===== src/rtl/core_trace_uart.sv =====
// Trace capture for the RV32 core: buffers debug snapshots in a small frame FIFO
// and sends each one as a 12-byte 8N1 UART packet starting with sync byte 0xA5.
module core_trace_uart #(
    parameter int unsigned CLKS_PER_BIT = 868,
    parameter int unsigned FIFO_DEPTH   = 4
) (
    input  logic        clk_i,
    input  logic        reset_i,
    input  logic        sample_i,
    input  logic [4:0]  reg_address_i,
    input  logic [15:0] mem_address_i,
    input  logic [31:0] reg_data_i,
    input  logic [31:0] mem_data_i,
    output logic        tx_o,
    output logic        busy_o,
    output logic        fifo_full_o,
    output logic [7:0]  drop_count_o
);
    localparam int unsigned AW = $clog2(FIFO_DEPTH);
    localparam int unsigned PW = AW + 1;
    localparam int unsigned FW = 85;
    localparam int unsigned SW = 96;
    localparam int unsigned CW = $clog2(CLKS_PER_BIT);
    localparam logic [CW-1:0] CNT_LAST  = CW'(CLKS_PER_BIT - 1);
    localparam logic [3:0]    LAST_BYTE = 4'd11;
    localparam logic [2:0]    LAST_BIT  = 3'd7;
    localparam logic [7:0]    SYNC_BYTE = 8'hA5;

    typedef enum logic [2:0] {IDLE, LOAD, START, DATA, STOP} state_e;

    logic [FW-1:0] mem_q [FIFO_DEPTH];
    logic [FW-1:0] mem_d [FIFO_DEPTH];
    logic [PW-1:0] wr_ptr_q, wr_ptr_d;
    logic [PW-1:0] rd_ptr_q, rd_ptr_d;
    logic          full_q, full_d;
    logic [7:0]    drop_q, drop_d;

    state_e        state_q, state_d;
    logic [CW-1:0] cnt_q, cnt_d;
    logic [2:0]    bit_q, bit_d;
    logic [3:0]    byte_q, byte_d;
    logic [SW-1:0] shift_q, shift_d;
    logic          tx_q, tx_d;
    logic          busy_q, busy_d;

    logic          empty_c;
    logic          wr_en_c;
    logic          pop_c;
    logic          cnt_last_c;
    logic [7:0]    cur_byte;

    assign empty_c    = (wr_ptr_q == rd_ptr_q);
    assign wr_en_c    = sample_i && !full_q;
    assign pop_c      = (state_q == LOAD);
    assign cnt_last_c = (cnt_q == CNT_LAST);

    // Frame FIFO: admission is judged on the registered full flag only.
    always_comb begin : fifo_next
        mem_d    = mem_q;
        wr_ptr_d = wr_ptr_q;
        rd_ptr_d = rd_ptr_q;
        drop_d   = drop_q;
        if (wr_en_c) begin
            mem_d[wr_ptr_q[AW-1:0]] = {reg_address_i, mem_address_i, reg_data_i, mem_data_i};
            wr_ptr_d = wr_ptr_q + PW'(1);
        end
        if (sample_i && full_q && (drop_q != 8'hFF)) begin
            drop_d = drop_q + 8'd1;
        end
        if (pop_c) begin
            rd_ptr_d = rd_ptr_q + PW'(1);
        end
        full_d = (wr_ptr_d[AW] != rd_ptr_d[AW]) && (wr_ptr_d[AW-1:0] == rd_ptr_d[AW-1:0]);
    end

    // Serialiser: bytes of a frame go out back to back, MSB byte first, LSB bit first.
    always_comb begin : ser_next
        state_d  = state_q;
        cnt_d    = cnt_q;
        bit_d    = bit_q;
        byte_d   = byte_q;
        shift_d  = shift_q;
        tx_d     = 1'b1;
        cur_byte = 8'h00;

        case (state_q)
            IDLE: begin
                if (!empty_c) begin
                    state_d = LOAD;
                end
            end
            LOAD: begin
                shift_d = {SYNC_BYTE, 3'b000, mem_q[rd_ptr_q[AW-1:0]]};
                byte_d  = 4'd0;
                bit_d   = 3'd0;
                cnt_d   = '0;
                state_d = START;
            end
            START: begin
                if (cnt_last_c) begin
                    cnt_d   = '0;
                    bit_d   = 3'd0;
                    state_d = DATA;
                end else begin
                    cnt_d = cnt_q + CW'(1);
                end
            end
            DATA: begin
                if (cnt_last_c) begin
                    cnt_d = '0;
                    if (bit_q == LAST_BIT) begin
                        state_d = STOP;
                    end else begin
                        bit_d = bit_q + 3'd1;
                    end
                end else begin
                    cnt_d = cnt_q + CW'(1);
                end
            end
            STOP: begin
                if (cnt_last_c) begin
                    cnt_d = '0;
                    if (byte_q != LAST_BYTE) begin
                        shift_d = {shift_q[SW-9:0], 8'h00};
                        byte_d  = byte_q + 4'd1;
                        state_d = START;
                    end else if (!empty_c) begin
                        state_d = LOAD;
                    end else begin
                        state_d = IDLE;
                    end
                end else begin
                    cnt_d = cnt_q + CW'(1);
                end
            end
            default: state_d = IDLE;
        endcase

        // Line level is registered from the next state so it lines up with that state.
        cur_byte = shift_d[SW-1 -: 8];
        case (state_d)
            START:   tx_d = 1'b0;
            DATA:    tx_d = cur_byte[bit_d];
            default: tx_d = 1'b1;
        endcase
        busy_d = (state_d != IDLE);
    end

    always_ff @(posedge clk_i) begin : ctrl_regs
        if (reset_i) begin
            wr_ptr_q <= '0;
            rd_ptr_q <= '0;
            full_q   <= 1'b0;
            drop_q   <= 8'h00;
            state_q  <= IDLE;
            cnt_q    <= '0;
            bit_q    <= 3'd0;
            byte_q   <= 4'd0;
            shift_q  <= '0;
            tx_q     <= 1'b1;
            busy_q   <= 1'b0;
        end else begin
            wr_ptr_q <= wr_ptr_d;
            rd_ptr_q <= rd_ptr_d;
            full_q   <= full_d;
            drop_q   <= drop_d;
            state_q  <= state_d;
            cnt_q    <= cnt_d;
            bit_q    <= bit_d;
            byte_q   <= byte_d;
            shift_q  <= shift_d;
            tx_q     <= tx_d;
            busy_q   <= busy_d;
        end
    end

    // Storage needs no reset; occupancy is defined entirely by the pointers.
    always_ff @(posedge clk_i) begin : fifo_mem
        mem_q <= mem_d;
    end

    assign tx_o         = tx_q;
    assign busy_o       = busy_q;
    assign fifo_full_o  = full_q;
    assign drop_count_o = drop_q;

endmodule


===== config.mk =====
export PLATFORM = ihp-sg13g2
export DESIGN_NAME = core_trace_uart
export DESIGN_NICKNAME = d
export VERILOG_FILES = /design/src/rtl/core_trace_uart.sv
export SDC_FILE = /design/constraint.sdc
export NUM_CORES = 1
export LEC_CHECK = 0
export ABC_AREA = 1
export BUFFER_PORTS_ARGS = -buffer_cell sg13g2_buf_4
export CAP_MARGIN = 10
export CORE_AREA = 24 24 387 390
export CTS_CLUSTER_SIZE = 8
export DETAILED_ROUTE_END_ITERATION = 8
export DIE_AREA = 0 0 411 414
export GPL_TIMING_DRIVEN = 0
export SYNTH_ARGS = -nofsm -noshare
export SYNTH_HDL_FRONTEND = slang
export SYNTH_SLANG_ARGS = --single-unit

===== constraint.sdc =====
create_clock -name clk_i -period 1.2 [get_ports clk_i]
set_input_delay 0.06 -clock clk_i [delete_from_list [all_inputs] [get_ports clk_i]]
set_output_delay 0.06 -clock clk_i [all_outputs]
set_load 0.05 [all_outputs]

# Word-level counts from Yosys, hierarchy flattened
# Index checks and enable logic that the tools add are counted.
# W data, S select, Z words.
# classes
n_addsub	6
n_reduce_logical	12
n_mux	31
n_eq_ne	15
n_bitwise	2
n_lt_le_gt_ge	4
# ops
cell	count
$bwmux W340	1
$mux W85	3
$mux W96	2
$pmux W96 S2	1
$bmux W85 S2	1
$demux W85 S2	1
$mux W3	10
$pmux W10 S2	1
$pmux W3 S5	1
$eq A3 B2 Y1 const B	4
$add A10 B1 Y10 const B	1
$eq A10 B10 Y1 const B	1
$mux W10	1
$add A3 B1 Y3 const B	3
$pmux W3 S3	1
$add A8 B1 Y8 const B	1
$mux W4	2
$ne A8 B8 Y1 const B	1
$pmux W4 S2	1
$eq A3 B3 Y1 const B	2
$ge A3 B3 Y1 const B	2
$not A2 Y3	2
$logic_and A1 B1 Y1	5
$add A4 B1 Y4 const B	1
18 further kinds	21
# word_totals
ff_bits	473
wordCells	86
in_bits	88
out_inout_bits	11

# Logic depth before layout (Yosys ltp)
# depth
word_depth	8
depth_mapped	14

# Worst setup path after synthesis
# Ideal clock, no wire load.
# synth_path
path_kind	reg2reg
start	reg drop_q[3], in the netlist drop_count_o[3]
end	reg drop_q[4], in the netlist drop_count_o[4]
period_less_slack_ns	1.343
path_stages_with_launch	12
path_slack_ns	-0.143
setup_time_ns	0.122
arrival_time_ns	1.221
cell_sequence	dfrbpq_1 -> nand4_1 -> nor2b_1 -> nand2_1 -> nor2b_1 -> a21oi_2 -> nand2_1 -> nor2b_1 -> nand2_1 -> nor2b_1 -> xnor2_1 -> nor2_1
# synth_via
elab_chain_len	2
# synth_lines
item	line	text
start: declaration	36	logic [7:0] drop_q, drop_d;
start signal: assignment	166	drop_q <= drop_d;
parallel branches: the longest is 2 deep, another holds $add A8 B1 Y8	n/a	
# Several ways; the timed one is not identified.
# A chain may end at the register's enable or synchronous reset.

# Worst setup path after layout
# layout_path
start	reg cnt_q[4]
end	reg tx_q, in the netlist tx_o
# layout_via
elab_chain_len	6
# layout_lines
item	line	text
start: declaration	39	logic [CW-1:0] cnt_q, cnt_d;
start signal: assignment	168	cnt_q <= cnt_d;
$eq A10 B10 Y1 (*)	55	assign cnt_last_c = (cnt_q == CNT_LAST);
$mux W3 (tied with other cells)	109	if (cnt_last_c) begin
$pmux W3 S3 or $pmux W96 S2 (tied branches)	86	case (state_q)
$bmux W1 S3	143	DATA: tx_d = cur_byte[bit_d];
$mux W1 (implied by the code)	143	
$pmux W1 S2 (*)	141	case (state_d)
end signal: assignment	172	tx_q <= tx_d;
end: declaration	43	logic tx_q, tx_d;
# Every way passes the cells marked *; elsewhere a longest branch is shown, timed or not. The select of a mux whose other input is x is not followed.

==> impl.org <==
** Clock tree
- CTS clk-pin slew, worst paths :: approximately 0.030 ns
- Maximum level of the CTS H-tree :: 4
- The clock passes through at most 3 buffers.
- CTS tree :: done
- Clk Latency, worst-skew pair :: 0.33 ns
- Clock tree synthesis inserted a total of 77 buffers.
- CTS Sinks :: 473
- CTS placed an instance of sg13g2_buf_16 at the clock tree root.

** Critical path
- STA puts the critical path data required time at between 1 and 1.5 ns.
- Largest delay share family, worst path :: simple AND/OR/NAND/NOR gates
- The worst setup path is launched from a register.
- The startpoint identified for the worst register-to-register timing path is cnt_q[4].
- Critical path arrival :: 1.65 ns
- Worst Path Class, Setup :: register to register
- The slowest stage of the critical path belongs to the cell sg13g2_dfrbpq_2.
- Cells traversed along the worst timing path :: inv_4, nand2_2, nor3_2, nand2_2, nor2_2, buf_8, buf_16, nor2b_2, nor3_2, nand2_1, nand3_1, nand3_1, nand3_1, nand2_2
- For this run, the slowest stage of the critical path takes ~0.19 ns.
- Worst R2R Setup Slack :: -0.24 ns
- Together, buffers and inverters on the worst path number 3.
- The worst setup path is captured at a register.
- Critical register-to-register path endpoint :: tx_o
- The number of cells on the worst reg-to-reg path is 14.
- Worst Path Max Fanout :: 6

** Yosys
- Average footprint of a synthesized cell :: between 15 and 20 um2
- The synthesized netlist contains 31 unique library cells.
- Post-Synthesis Cells :: approximately 2400
- Summing the sequential cell areas from Yosys gives 59.1% of the chip area.
- The synthesized design contains roughly 470 register bits.
- After synthesis the cells add up to 39200 um2.
- Number of warnings issued by yosys :: 1

** Power and ir drop
- Overall power after layout :: 0.0556 W
- Power density of the placed cells :: between 900 and 1000 nW/um2
- Leak Pwr :: slightly above 5000 nW
- Worst-case vdd ir drop :: ~0.042 V

** Die
- Die X-Extent :: approximately 410 um
- Area of the die :: roughly 170000 um2
- Tap cell instance count :: 0
- During I/O placement, the number of pins put on the boundary was 99.
- The floorplan has 96 rows.
- Measured along the y axis, the die boundary spans roughly 410 um.
- The floorplan step defined a core boundary enclosing 132000 um2.
- Effective utilization at floorplan :: 29.8%

** Timing
- The max-slew violation count came to 0.
- The tightest hold path in the finished design has a slack of approximately 0.17 ns.
- Derived from the worst setup path, the maximum achievable clock frequency is ~0.69 GHz.
- The clock arrives with roughly 0.013 ns of skew.
- Setup repair after global routing could not meet its margin everywhere.
- Post-layout worst setup margin :: -0.242 ns
- The hold violation total from the final report came to 0.
- The smallest clock period supported by the final layout is computed as around 1.4 ns.
- Of the available clock period, the critical path in the final layout requires 120%.
- Pins over their fanout limit :: 1
- Count of endpoints failing setup in the final report :: roughly 110
- Headroom to the max-slew limit came out at roughly nine tenths.
- Measured slew at the worst slew-check pin :: between 0.2 and 0.3 ns
- Post-route setup TNS :: -12.94 ns

** Global routing
- Number of global-route vias before repair :: just under 20000
- GRT Util Overall :: under 10%
- GR Metal4 Demand/Resource :: less than 1%
- The total overflow left after global routing is 0.
- The first global-routing pass estimated approximately 140 mm of wire.
- Global Route Metal3 Usage :: between 10% and 20%
- Metal2 is the most crowded layer.
- Entering global routing, the biggest net connects 17 pins.
- Global routing consumed, on the Metal2 layer, between 10% and 20% of the routing resources.
- The initial antenna violation count is 0.

** Finish
- The filler cells instantiated in the layout total a little under 8000.
- Share of layout cells above drive strength 1 :: 20.5%
- Cell area after layout :: roughly 56000 um2
- Post-layout net count :: 3460
- Area taken by multi-input logic gates :: around 15000 um2
- Fraction of the core area covered by cells at the end of the flow :: 42.8%
- Relative to the synthesized area, the layout overhead comes to 43.8%.
- The repair_antennas step left the layout with diodes totalling 0.
- Registers take 23200 um2.

** Placed design
- Area post-placement :: 45200 um2
- Half-perimeter wire length after placement :: just over 70 mm
- RD Place Congestion :: between 0.4 and 0.5
- Port buffer count :: 97

** Detailed routing
- Remaining number of nets flagged by the antenna check after routing :: 0
- Summing over every cut layer, the via total after detailed routing is between 15000 and 20000.
- In the routed design, unresolved DRC markers number 0.
- Via density :: between 5 and 6
- Routed length per placed instance :: 29.4 um
- 1st-iter DRT viols :: ~1200
- After detailed routing, the total wire length is about 100 mm.
- First drt pass iteration count :: 5

** Run status
- Failing checks :: fanout limit, setup timing
- Result of the run :: finished with violations

** Hold path
- Hold path startpoint :: reset_i
- Hold path depth :: 3
- Terminating pin of the worst hold path :: shift_q[31]
- Hold crit path type :: input port to register

** Flow run
- Max-cap violations in this run came to 0.
[placed cells by master (no fill, tap or decap), drive strengths merged]
cell and instances:
nand4 6, nand2 563, dlygate4sd3 86, inv 126
a21o 9, nand2b 96, xor2 3, nor4 7
a221oi 1, o21ai 424, a22oi 164, a21oi 104
buf 618, or2 1, and3 1, xnor2 8
and2 2, nor3 26, tiehi 473, nor2 140
dfrbpq 473, nand3 25, nor2b 20
[logic make-up after synthesis]
logic type	after synthesis	share of synthesized area (%)
xor+xnor	11	0.407
buf+inv	313	5.79
compound gates	702	17.1
flops	473	59.1
other cells	1	0.0185
simple gates	887	17.6
[worst max-delay path by stage]
stage | slack, ns | to | depth (start not counted) | startpoint
finish | -0.24 | tx_o | 14 | cnt_q[4]
global route | -0.37 | tx_o | 16 | cnt_q[4]
CTS | -0.23 | tx_o | 14 | cnt_q[3]
detailed placement | -1.09 | shift_q[23] | 12 | rd_ptr_q[0]
global placement | -0.70 | mem_q[98] | 7 | wr_ptr_q[0]
floorplan | -0.06 | tx_o | 13 | cnt_q[0]
[final cells by class]
cell class                      count  share of cell area, %
Sequential cell                   473                   41.2
Inverter                          125                   1.31
Tie cell                          473                   6.09
Timing Repair Buffer              454                   14.1
Multi-Input combinational cell   1600                   25.9
Clock buffer                       82                   6.60
Clock inverter                      1                0.00966
Buffer                            168                   4.84
[worst min-delay path: cells and delay by family]
| kind | cells | cell delay (ns) |
|---|---|---|
| buffers and inverters | 2 | 0.33 |
| AO/OA/AOI/OAI | 1 | 0.04 |
[power by group]
group	total [W]	switching, W	internal [W]
logic	0.0119	0.00606	0.00581
clock network	0.0149	0.00499	0.00992
registers	0.0288	0.00152	0.0273
total	0.0556	0.0126	0.0430
[Yosys cell counts, drive strengths merged]
| cell | number | area share [%] |
|---|---|---|
| nand2 | 563 | 10 |
| dfrbpq | 473 | 59 |
| o21ai | 424 | 9.8 |
| buf | 188 | 4.0 |
| a22oi | 164 | 4.5 |
| nor2 | 140 | 2.6 |
| inv | 125 | 1.8 |
| a21oi | 104 | 2.4 |
| nand2b | 96 | 2.2 |
| nor3 | 26 | 0.68 |
| nand3 | 25 | 0.58 |
| nor2b | 20 | 0.52 |
| a21o | 9 | 0.29 |
| xnor2 | 8 | 0.30 |
| nor4 | 7 | 0.19 |
| nand4 | 6 | 0.17 |
| xor2 | 3 | 0.11 |
| and2 | 2 | 0.046 |
| a221oi | 1 | 0.037 |
| and3 | 1 | 0.032 |
| or2 | 1 | 0.023 |
| tiehi | 1 | 0.019 |
[what timing repair did]
action                     CTS  global route
gates resized for setup    581           223
setup buffers               71            48
hold endpoints to repair   341             0
setup endpoints to repair  461           421
hold buffers                86             0
pin swaps                  106           105
[sequential cells by signal, indices dropped and copies added (netlist names)]
signal and flops:
rd_ptr_q 3, cnt_q 10, drop_count_o 8, state_q 3
byte_q 4, shift_q 96, wr_ptr_q 3, fifo_full_o 1
busy_o 1, bit_q 3, tx_o 1, mem_q 340
[per-stage QoR]
stage / setup slack [ns] / std cells
2_1_floorplan: -0.0564 / 2859
6_report: -0.242 / 3376
5_1_grt: -0.366 / 3376
3_3_place_gp: -0.702 / 2956
4_1_cts: -0.234 / 3344
3_5_place_dp: -1.09 / 3118
[metal layers]
metal	vias to the layer above	wire length, um	part of all wire [%]
Metal1	9891	-	-
Metal2	8888	51800	52
Metal3	544	43300	44
Metal4	2	4100	4.1
Metal5	-	20	0.020
Power figures use the tool's default switching activity.
